## src/rtl/matrix_input_parser.sv

```systemverilog
// ASCII matrix parser: "M N e0 e1 ...\n" from a UART byte stream becomes dimension,
// element-write and frame-done strobes. A short line is zero-padded to M*N elements.
module matrix_input_parser #(
    parameter int unsigned MAX_DIM = 5,
    parameter int unsigned ELEM_W  = 8
) (
    input  logic              clk,
    input  logic              rst_n,
    input  logic              parse_en,
    input  logic [7:0]        rx_data,
    input  logic              rx_valid,
    output logic              rx_ready,
    output logic              dim_valid,
    output logic [2:0]        dim_m,
    output logic [2:0]        dim_n,
    output logic              elem_we,
    output logic [4:0]        elem_addr,
    output logic [ELEM_W-1:0] elem_data,
    output logic              frame_done,
    output logic              err,
    output logic [1:0]        err_code,
    output logic              busy
);

    typedef enum logic [2:0] {StIdle, StGetM, StGetN, StGetElem, StPad, StFlush} state_e;

    state_e            state_q, state_d;
    logic [8:0]        acc_q, acc_d;
    logic              tok_q, tok_d, neg_q, neg_d, dig_q, dig_d;
    logic [2:0]        m_q, m_d, dim_m_q, dim_m_d, dim_n_q, dim_n_d;
    logic [5:0]        cnt_q, cnt_d;
    logic              dim_valid_q, dim_valid_d, elem_we_q, elem_we_d;
    logic              frame_done_q, frame_done_d, err_q, err_d;
    logic [4:0]        elem_addr_q, elem_addr_d;
    logic [ELEM_W-1:0] elem_data_q, elem_data_d;
    logic [1:0]        err_code_q, err_code_d;

    logic        fire, is_digit, is_minus, is_sep, is_lf;
    logic [3:0]  digit;
    logic [12:0] acc_mul;
    logic [8:0]  acc_sat;
    logic [7:0]  val8;
    logic [5:0]  total;
    logic        dim_ok, elem_ok;

    assign rx_ready = (state_q != StPad);
    assign busy     = (state_q != StIdle);
    assign fire     = rx_valid & rx_ready & parse_en;

    assign is_digit = (rx_data >= 8'h30) && (rx_data <= 8'h39);
    assign is_minus = (rx_data == 8'h2D);
    assign is_sep   = (rx_data == 8'h20) || (rx_data == 8'h0D);
    assign is_lf    = (rx_data == 8'h0A);
    assign digit    = rx_data[3:0];

    // Magnitude saturates at 256 so any oversize token stays out of range.
    assign acc_mul = 13'(acc_q) * 13'd10 + 13'(digit);
    assign acc_sat = (acc_mul > 13'd256) ? 9'd256 : acc_mul[8:0];

    assign dim_ok  = !neg_q && (acc_q != 9'd0) && (acc_q <= 9'(MAX_DIM));
    assign elem_ok = neg_q ? (acc_q <= 9'd128) : (acc_q <= 9'd127);
    assign val8    = neg_q ? (8'd0 - acc_q[7:0]) : acc_q[7:0];
    assign total   = 6'(dim_m_q) * 6'(dim_n_q);

    always_comb begin
        state_d      = state_q;
        acc_d        = acc_q;
        tok_d        = tok_q;
        neg_d        = neg_q;
        dig_d        = dig_q;
        m_d          = m_q;
        dim_m_d      = dim_m_q;
        dim_n_d      = dim_n_q;
        cnt_d        = cnt_q;
        dim_valid_d  = 1'b0;
        elem_we_d    = 1'b0;
        frame_done_d = 1'b0;
        err_d        = 1'b0;
        elem_addr_d  = elem_addr_q;
        elem_data_d  = elem_data_q;
        err_code_d   = err_code_q;

        if (!parse_en) begin
            state_d = StIdle;
            cnt_d   = '0;
        end else if (state_q == StPad) begin
            if (cnt_q < total) begin
                elem_we_d   = 1'b1;
                elem_addr_d = cnt_q[4:0];
                elem_data_d = '0;
                cnt_d       = cnt_q + 6'd1;
            end else begin
                frame_done_d = 1'b1;
                state_d      = StIdle;
            end
        end else if (fire) begin
            unique case (state_q)
                StIdle: begin
                    if (is_digit) begin
                        state_d = StGetM;
                        acc_d   = 9'(digit);
                        tok_d   = 1'b1;
                        dig_d   = 1'b1;
                    end else if (!(is_sep || is_lf)) begin
                        err_d      = 1'b1;
                        err_code_d = is_minus ? 2'd1 : 2'd0;
                        state_d    = StFlush;
                    end
                end
                StGetM: begin
                    if (is_digit) begin
                        acc_d = acc_sat;
                    end else if (is_sep && dim_ok) begin
                        m_d     = acc_q[2:0];
                        state_d = StGetN;
                        acc_d   = '0;
                        tok_d   = 1'b0;
                        dig_d   = 1'b0;
                    end else if (is_sep || is_lf) begin
                        err_d      = 1'b1;
                        err_code_d = dim_ok ? 2'd0 : 2'd1;
                        state_d    = is_lf ? StIdle : StFlush;
                    end else begin
                        err_d      = 1'b1;
                        err_code_d = 2'd0;
                        state_d    = StFlush;
                    end
                end
                StGetN, StGetElem: begin
                    if (is_digit) begin
                        acc_d = tok_q ? acc_sat : 9'(digit);
                        tok_d = 1'b1;
                        dig_d = 1'b1;
                    end else if (is_minus) begin
                        if (tok_q) begin
                            err_d      = 1'b1;
                            err_code_d = 2'd0;
                            state_d    = StFlush;
                        end else begin
                            tok_d = 1'b1;
                            neg_d = 1'b1;
                            acc_d = '0;
                        end
                    end else if (is_sep || is_lf) begin
                        acc_d = '0;
                        tok_d = 1'b0;
                        neg_d = 1'b0;
                        dig_d = 1'b0;
                        if (!tok_q) begin
                            // Empty token: only LF has an effect.
                            if (is_lf && state_q == StGetN) begin
                                err_d      = 1'b1;
                                err_code_d = 2'd0;
                                state_d    = StIdle;
                            end else if (is_lf) begin
                                if (cnt_q == total) begin
                                    frame_done_d = 1'b1;
                                    state_d      = StIdle;
                                end else begin
                                    state_d = StPad;
                                end
                            end
                        end else if (!dig_q) begin
                            err_d      = 1'b1;
                            err_code_d = 2'd0;
                            state_d    = is_lf ? StIdle : StFlush;
                        end else if (state_q == StGetN) begin
                            if (!dim_ok) begin
                                err_d      = 1'b1;
                                err_code_d = 2'd1;
                                state_d    = is_lf ? StIdle : StFlush;
                            end else begin
                                dim_valid_d = 1'b1;
                                dim_m_d     = m_q;
                                dim_n_d     = acc_q[2:0];
                                cnt_d       = '0;
                                state_d     = is_lf ? StPad : StGetElem;
                            end
                        end else if (!elem_ok || cnt_q == total) begin
                            err_d      = 1'b1;
                            err_code_d = elem_ok ? 2'd3 : 2'd2;
                            state_d    = is_lf ? StIdle : StFlush;
                        end else begin
                            elem_we_d   = 1'b1;
                            elem_addr_d = cnt_q[4:0];
                            elem_data_d = ELEM_W'($signed(val8));
                            cnt_d       = cnt_q + 6'd1;
                            state_d     = is_lf ? StPad : StGetElem;
                        end
                    end else begin
                        err_d      = 1'b1;
                        err_code_d = 2'd0;
                        state_d    = StFlush;
                    end
                end
                StFlush: begin
                    if (is_lf) state_d = StIdle;
                end
                default: ;
            endcase
        end

        if (state_d == StIdle || state_d == StFlush) begin
            acc_d = '0;
            tok_d = 1'b0;
            neg_d = 1'b0;
            dig_d = 1'b0;
        end
    end

    always_ff @(posedge clk or negedge rst_n) begin
        if (!rst_n) begin
            state_q      <= StIdle;
            acc_q        <= '0;
            tok_q        <= 1'b0;
            neg_q        <= 1'b0;
            dig_q        <= 1'b0;
            m_q          <= '0;
            dim_m_q      <= '0;
            dim_n_q      <= '0;
            cnt_q        <= '0;
            dim_valid_q  <= 1'b0;
            elem_we_q    <= 1'b0;
            frame_done_q <= 1'b0;
            err_q        <= 1'b0;
            elem_addr_q  <= '0;
            elem_data_q  <= '0;
            err_code_q   <= '0;
        end else begin
            state_q      <= state_d;
            acc_q        <= acc_d;
            tok_q        <= tok_d;
            neg_q        <= neg_d;
            dig_q        <= dig_d;
            m_q          <= m_d;
            dim_m_q      <= dim_m_d;
            dim_n_q      <= dim_n_d;
            cnt_q        <= cnt_d;
            dim_valid_q  <= dim_valid_d;
            elem_we_q    <= elem_we_d;
            frame_done_q <= frame_done_d;
            err_q        <= err_d;
            elem_addr_q  <= elem_addr_d;
            elem_data_q  <= elem_data_d;
            err_code_q   <= err_code_d;
        end
    end

    assign dim_valid  = dim_valid_q;
    assign dim_m      = dim_m_q;
    assign dim_n      = dim_n_q;
    assign elem_we    = elem_we_q;
    assign elem_addr  = elem_addr_q;
    assign elem_data  = elem_data_q;
    assign frame_done = frame_done_q;
    assign err        = err_q;
    assign err_code   = err_code_q;

endmodule

```

## config.mk

```make
export PLATFORM = ihp-sg13g2
export DESIGN_NAME = matrix_input_parser
export DESIGN_NICKNAME = d
export VERILOG_FILES = /design/src/rtl/matrix_input_parser.sv
export SDC_FILE = /design/constraint.sdc
export NUM_CORES = 1
export LEC_CHECK = 0
export BUFFER_PORTS_ARGS = -buffer_cell sg13g2_buf_2
export CORE_MARGIN = 20
export CORE_UTILIZATION = 56
export CTS_BUF_LIST = sg13g2_buf_4 sg13g2_buf_8 sg13g2_buf_16
export CTS_CLUSTER_SIZE = 6
export DETAILED_ROUTE_END_ITERATION = 16
export HOLD_SLACK_MARGIN = 0.02
export PLACE_DENSITY = 0.87
export SYNTH_ARGS = -nofsm -noshare
export SYNTH_HDL_FRONTEND = slang
export SYNTH_SLANG_ARGS = --single-unit
```

## constraint.sdc

```tcl
create_clock -name clk -period 1.9 [get_ports clk]
set_input_delay 0.38 -clock clk [delete_from_list [all_inputs] [get_ports clk]]
set_output_delay 0.38 -clock clk [all_outputs]
set_load 0.05 [all_outputs]
```

==> results.tsv, run 1 <==
stage	metric	value	unit
floorplanning	Placeable Area	13170	um2
sta	Worst-Margin Slew	0.2861	ns
critical_path	Worst Setup End Kind	flip-flop	
cells_and_area	share of layout cells above drive strength 1	15.32	%
power	P_sw	0.0006705	W
cells_and_area	Final Instance Count excl. Fillers	757	
critical_path	cell family with most CP delay	compound AO/OA/AOI/OAI gates	
yosys	synth top area cells	dfrbpq_1 (31%), o21ai_1 (6.9%), nand2_1 (6.0%), a21oi_1 (5.1%), nor2_1 (4.9%)	
critical_path	Max stage delay on crit path	0.25	ns
clocking	clk sinks	49	
clocking	H-tree levels	3	
power	Pint	0.001909	W
sta	Fin. Hold Viols	0	
critical_path	Setup CP Type	flip-flop to flip-flop	
sta	PnR worst setup slack	-0.2146	ns
place	Final HPWL DP	13250	um
clocking	TritonCTS clock tree	done	
hold_path	hold path startpoint	err_code[1]$_DFFE_PN0P_	
floorplanning	die area	24550	um2
yosys	post-synth top area share	31.48	%
yosys	mean post-synth cell area	13.15	um2
power	sequential share of power	59.1	%
yosys	YS warnings	1	
route	ANT nets after route	0	
yosys	Post-Synthesis Cells	580	
yosys	leading area contributor after synthesis	dfrbpq_1	
cells_and_area	Area Growth Syn to Fin	19.37	%
route	DRC viols	0	
place	Port Buffers	38	
route	1st-pass router iterations	5	
floorplanning	io pins	39	
critical_path	CP required	1.99	ns
critical_path	critical-path cell list	nand2_2 > nor2b_1 > a221oi_1 > buf_2 > xnor2_1 > buf_1 > a21o_1 > nand3_1 > a221oi_1 > o21ai_1 > mux2_2 > buf_1 > a221oi_1	
critical_path	Worst Setup SP	dim_m[0]$_DFFE_PN0P_	
cells_and_area	Final Net Count	764	
sta	Tmin final	2.115	ns
global_route	vias in the first global route	4553	
critical_path	Crit Path Max Fanout	8	
sta	Setup TNS	-4.028	ns
sta	Max Fclk	0.4729	GHz
global_route	initial antenna violation count	0	
place	Final GP Congestion	0.5086	
yosys	synth unique cells	34	
power	Power Dens Cells	283.4	nW/um2
global_route	largest net degree at the start of global routing	9	
floorplanning	die span in y	156.7	um
route	DR vias/cell	6.604	
route	DR vias	4999	
critical_path	most frequent CP cell	a221oi_1	
route	WL/cell	24.08	um
power	P_leak	311.8	nW
cells_and_area	antenna diode count	0	
power	Clk pwr share	16.4	%
critical_path	FF-to-FF setup slack	-0.21	ns
clocking	Max clock buf depth	2	
hold_path	worst min path class	flip-flop to flip-flop	
clocking	clock transition at the registers of the reported paths	0.05	ns
floorplanning	# Taps	0	
route	initial DRC count	381	
critical_path	Worst Path Buf+Inv	3	
sta	Final period util	111.3	%
status	failing checks	negative setup slack	
clocking	Clk Latency, worst-skew pair	0.23	ns
floorplanning	initial core utilization	57.89	%
critical_path	CP Launch Type	flip-flop	
critical_path	Worst R2R Start	dim_m[0]$_DFFE_PN0P_	
place	area post-placement	8490	um2
job	Maximum Capacitance Violations	0	
yosys	register bit total from synthesis	49	
sta	RSZ-0062 raised after global routing	true	
route	final WL	18230	um
cells_and_area	Design Area, Final	9103	um2
global_route	GR Util All Layers	9.553	%
status	status	finished, violations left	
global_route	GR Overflow Total	0	
global_route	first-pass GRT wire length	27460	um
sta	max-fanout violation count	0	
clocking	Clk Tree Root Cell	buf_4	
place	Post-Place Setup Slack	-0.1616	ns
sta	setup violators final	31	
power	Power Total	0.002580	W
sta	Worst Clk Skew	0.007129	ns
power	worst vdd ir	6489	uV
critical_path	critical path's slowest cell	dfrbpq_2	
power	Comb power frac	24.6	%
yosys	net count after synthesis	592	
sta	fin. max-slew vios	0	
place	Post-Place Cells	711	
clocking	TritonCTS Buffers	9	
power	switching share of power	25.99	%
sta	max_slew headroom	88.59	%
yosys	sequential area share after synthesis	31.48	%
floorplanning	Die X	156.7	um
floorplanning	placement row count	30	
critical_path	Worst EP arrival	2.21	ns
yosys	Netlist Area Pre-Place	7626	um2
-- flip-flops by register name, indices dropped and copies added, names as in the netlist, 2 cells and up --
name	count
elem_addr	5
m_q	3
elem_data	8
state_q	3
err_code	2
dim_n	3
dim_m	3
cnt_q	6
acc_q	9
-- cells in the final DEF, fill, tap and decap left out, drive strengths merged --
master,count
nor4,7
nor2b,17
nand3,30
a21oi,43
nor3,21
nor2,52
or3,6
a221oi,16
and3,3
o21ai,58
or2,2
and4,6
nand4,10
a22oi,14
and2,14
a21o,11
buf,224
mux2,13
nand2b,12
dfrbpq,49
inv,43
nand3b,8
nand2,64
xnor2,23
or4,7
xor2,4
-- path summary, 6_finish.rpt --
| path | end | cells after the start |
|---|---|---|
| worst max-delay path | acc_q[3]$_DFFE_PN0P_ | 13 |
| worst min-delay path | err_code[1]$_DFFE_PN0P_ | 2 |
| worst max register to register | acc_q[3]$_DFFE_PN0P_ | 13 |
| worst min register to register | err_code[1]$_DFFE_PN0P_ | 2 |
| max in group asynchronous | dim_n[1]$_DFFE_PN0P_ | 3 |
| min in group asynchronous | elem_data[1]$_DFFE_PN0P_ | 1 |
-- power groups by stage --
stage | clock network [W] | logic (W) | registers, W
2_1_floorplan | 0 | 0.000333 | 0.00160
3_3_place_gp | 0 | 0.000565 | 0.00154
3_5_place_dp | 0 | 0.000582 | 0.00154
4_1_cts | 0.000424 | 0.000600 | 0.00152
5_1_grt | 0.000461 | 0.000679 | 0.00153
6_report | 0.000422 | 0.000634 | 0.00152
-- stage by stage --
| stage | util [%] | hold slack [ns] |
|---|---|---|
| global route | 69.10 | 0.3087 |
| CTS | 67.52 | 0.2936 |
| detailed placement | 64.45 | 0.2794 |
| finish | 69.10 | 0.2954 |
| floorplan | - | 0.2623 |
| global placement | 64.45 | 0.2709 |
-- routing by layer --
layer | global-route usage, % | wire (um) | vias up
Metal4 | 0.6244 | 1856 | 8
Metal3 | 13.87 | 7516 | 355
Metal2 | 25.15 | 8815 | 2239
Metal1 | - | - | 2397
Metal5 | 0 | 42 | -
-- cells in the mapped netlist --
| master | number |
|---|---|
| xnor2_1 | 23 |
| and4_1 | 6 |
| nor2_1 | 51 |
| nor2_2 | 1 |
| nor4_1 | 6 |
| nand2_1 | 63 |
| a22oi_1 | 14 |
| buf_16 | 2 |
| and3_1 | 3 |
| nor3_1 | 21 |
| buf_2 | 8 |
| nand3b_1 | 8 |
| a221oi_1 | 16 |
| or4_1 | 7 |
| or2_1 | 2 |
| o21ai_1 | 58 |
| and2_1 | 14 |
| nor2b_1 | 17 |
| nand2b_1 | 12 |
| inv_2 | 1 |
| nand4_1 | 10 |
| nor4_2 | 1 |
| a21oi_1 | 43 |
| inv_1 | 35 |
| nand2_2 | 1 |
| buf_4 | 8 |
| nand3_1 | 30 |
| or3_1 | 6 |
| buf_1 | 30 |
| mux2_1 | 13 |
| buf_8 | 6 |
| xor2_1 | 4 |
| a21o_1 | 11 |
| dfrbpq_1 | 49 |
-- what timing repair did --
item	CTS	global route
pin swaps	17	20
resized for setup	15	28
hold buffers	0	0
setup buffers	21	13
endpoints found under the setup margin	32	36
-- worst reg2reg max path, stage by stage, from the launching register on --
cell and delay (ns):
dfrbpq_2 0.25, nand2_2 0.10, nor2b_1 0.09, a221oi_1 0.14, buf_2 0.12, xnor2_1 0.13
buf_1 0.15, a21o_1 0.16, nand3_1 0.11, a221oi_1 0.22, o21ai_1 0.12, mux2_2 0.22
buf_1 0.09, a221oi_1 0.08
-- logic make-up (layout without fill, tap and decap cells) --
kind of cell / count (synthesis) / count (layout) / share of synthesized area [%]
AOI/OAI and AO/OA: 142 / 142 / 18.89
xor gates and xnor gates: 27 / 27 / 5.140
buffers and inverters: 90 / 267 / 10.97
DFF: 49 / 49 / 31.48
muxes: 13 / 13 / 3.093
and+or+nand+nor: 259 / 259 / 30.43
-- cell type report --
class	count	area, um2
multi-input combinational	441	4476
fill	625	4070
sequential	49	2411
timing repair buffer	215	1849
inverter	36	197.8
clock buffer	9	130.6
clock inverter	7	38.10
No activity file was read; power rests on OpenSTA's default activity.
==> run 2: changes to the inputs <==
CORE_UTILIZATION = 30   (was 56)
MAX_ROUTING_LAYER = Metal4   (was unset)
PLACE_DENSITY = 0.55   (was 0.87)
SKIP_LAST_GASP = 1   (was unset)
==> run 2 against run 1 <==
Compared with the run above:
- the flow still finishes with violations (negative setup slack)
- largest cell class unchanged
- clock skew down 0.00084 ns
- combinational power hardly changed
- sequential share of layout area down 0.19 points
- sequential cell count did not move
- via count shrank 7.6%
- count of clock-buffer cells in the layout is the same
- die area is 62% higher
- critical path type unchanged
- total power increased by 8.2%
==> results.tsv, run 2 (synthesis gave the netlist of run 1 again) <==
stage	metric	value	unit
sta	Worst-Margin Slew	0.2989	ns
critical_path	Worst R2R Start	dim_m[0]$_DFFE_PN0P_	
floorplanning	die area	39770	um2
place	Post-Place Cells	729	
cells_and_area	share of layout cells above drive strength 1	14.12	%
floorplanning	initial core utilization	30.97	%
global_route	initial antenna violation count	0	
sta	hold_ws	0.2853	ns
sta	Worst Clk Skew	0.006284	ns
cells_and_area	Filler Cells Inserted	1679	
cells_and_area	Final Instance Count excl. Fillers	758	
route	initial DRC count	238	
floorplanning	placement row count	41	
floorplanning	Placeable Area	24620	um2
clocking	TritonCTS Buffers	9	
sta	Tmin final	1.970	ns
route	final WL	18080	um
critical_path	Worst Setup SP	dim_m[0]$_DFFE_PN0P_	
sta	Fin. Hold Viols	0	
critical_path	Worst Setup End Kind	flip-flop	
global_route	largest net degree at the start of global routing	9	
floorplanning	io pins	39	
sta	setup violators final	12	
clocking	clk sinks	49	
route	DR vias	4621	
floorplanning	die span in y	199.4	um
place	Post-Place Setup Slack	-0.1516	ns
place	Port Buffers	38	
power	worst vdd ir	6810	uV
cells_and_area	antenna diode count	0	
status	status	finished, violations left	
global_route	GR Overflow Total	0	
cells_and_area	Area Growth Syn to Fin	20.25	%
cells_and_area	Final Net Count	765	
sta	Max Fclk	0.5075	GHz
job	Maximum Capacitance Violations	0	
global_route	first-pass GRT wire length	28840	um
clocking	TritonCTS clock tree	done	
cells_and_area	Util after Layout	37.24	%
cells_and_area	commonest non-fill, non-tap cell in the layout	buf_1	
clocking	Post-CTS Hold Buffers	0	
route	DR vias/cell	6.096	
route	WL/cell	23.86	um
place	Final GP Congestion	0.5806	
cells_and_area	Reg area	2411	um2
critical_path	Worst EP arrival	2.01	ns
critical_path	FF-to-FF setup slack	-0.07	ns
clocking	Max clock buf depth	2	
sta	max-fanout violation count	0	
global_route	vias in the first global route	4739	
critical_path	R2R depth	13	
power	Power Dens Cells	304.3	nW/um2
critical_path	Setup CP Type	flip-flop to flip-flop	
place	area post-placement	8655	um2
cells_and_area	Multi-input gate area	4460	um2
hold_path	hold depth	2	
critical_path	CP Launch Type	flip-flop	
clocking	Clk Latency, worst-skew pair	0.18	ns
sta	RSZ-0062 raised after global routing	true	
power	P_leak	993.4	nW
route	DRC viols	0	
floorplanning	# Taps	0	
clocking	Clk Tree Root Cell	buf_8	
floorplanning	Die X	199.4	um
global_route	GR Util All Layers	8.427	%
critical_path	R2R Path End	acc_q[2]$_DFFE_PN0P_	
critical_path	crit path to	acc_q[2]$_DFFE_PN0P_	
sta	PnR worst setup slack	-0.07027	ns
sta	max_slew headroom	88.08	%
critical_path	Crit Path Max Fanout	7	
route	ANT nets after route	0	
clocking	clock transition at the registers of the reported paths	0.03	ns
cells_and_area	Largest register FFs	9	
route	1st-pass router iterations	4	
cells_and_area	most frequent cells in the layout	buf_1 (144), nand2_1 (60), buf_2 (59)	
sta	Final period util	103.7	%
cells_and_area	Design Area, Final	9170	um2
hold_path	worst min path class	flip-flop to flip-flop	
clocking	H-tree levels	3	
sta	fin. max-slew vios	0	
cells_and_area	largest reg by FF count	acc_q	
place	Final HPWL DP	14590	um
critical_path	CP required	1.94	ns
status	failing checks	negative setup slack	
## run 2: cell count changes in the layout (fill, tap and decap cells not counted), sizes merged
cell  before  now
buf      224  225
## run 2: report_power, final
part / internal, W / switching [W] / total, W
Sequential: 0.00149 / 0.0000345 / 0.00153
Combinational: 0.000242 / 0.000389 / 0.000631
Clock: 0.000360 / 0.000273 / 0.000634
Total: 0.00209 / 0.000697 / 0.00279
## run 2: per-layer routing
metal / GRT usage, % / routed length (um)
Metal5: - / 0
Metal2: 15.11 / 9409
Metal4: 0.1463 / 661
Metal3: 9.664 / 8011
## run 2: critical path, stage by stage (launching register included)
cell and delay, ns:
dfrbpq_2 0.23, nand3b_1 0.10, o21ai_1 0.06, a221oi_1 0.18
buf_2 0.12, xnor2_1 0.10, nand4_1 0.13, buf_4 0.11
o21ai_1 0.11, a221oi_1 0.12, o21ai_1 0.16, mux2_2 0.23
buf_4 0.08, a221oi_1 0.08
## run 2: area by class of cell
type / instances / area share [%]
multi-input cells: 441 / 48.63
repair buffers: 216 / 20.18
inverters: 36 / 2.157
clock inverters: 7 / 0.4155
flip-flops and latches: 49 / 26.30
clock buffers: 9 / 2.315
## run 2: worst min-delay path by stage
stage | from | to
finish | m_q[1]$_DFFE_PN0P_ | m_q[1]$_DFFE_PN0P_
detailed placement | m_q[1]$_DFFE_PN0P_ | m_q[1]$_DFFE_PN0P_
floorplan | m_q[0]$_DFFE_PN0P_ | m_q[0]$_DFFE_PN0P_
global placement | err_code[1]$_DFFE_PN0P_ | err_code[1]$_DFFE_PN0P_
CTS | m_q[1]$_DFFE_PN0P_ | m_q[1]$_DFFE_PN0P_
global route | m_q[1]$_DFFE_PN0P_ | m_q[1]$_DFFE_PN0P_
## run 2: per-stage QoR
step                 TNS (ns)  power (W)
floorplan           -0.002463   0.001933
global placement       -1.341   0.002144
detailed placement     -2.904   0.002153
CTS                   -0.2830   0.002802
global route           -3.083   0.002914
finish                -0.6463   0.002790
## run 2: repair_timing
item,CTS,global route
setup endpoints to repair,28,31
setup buffers,9,5
pin swaps,9,24
resized for setup,5,23
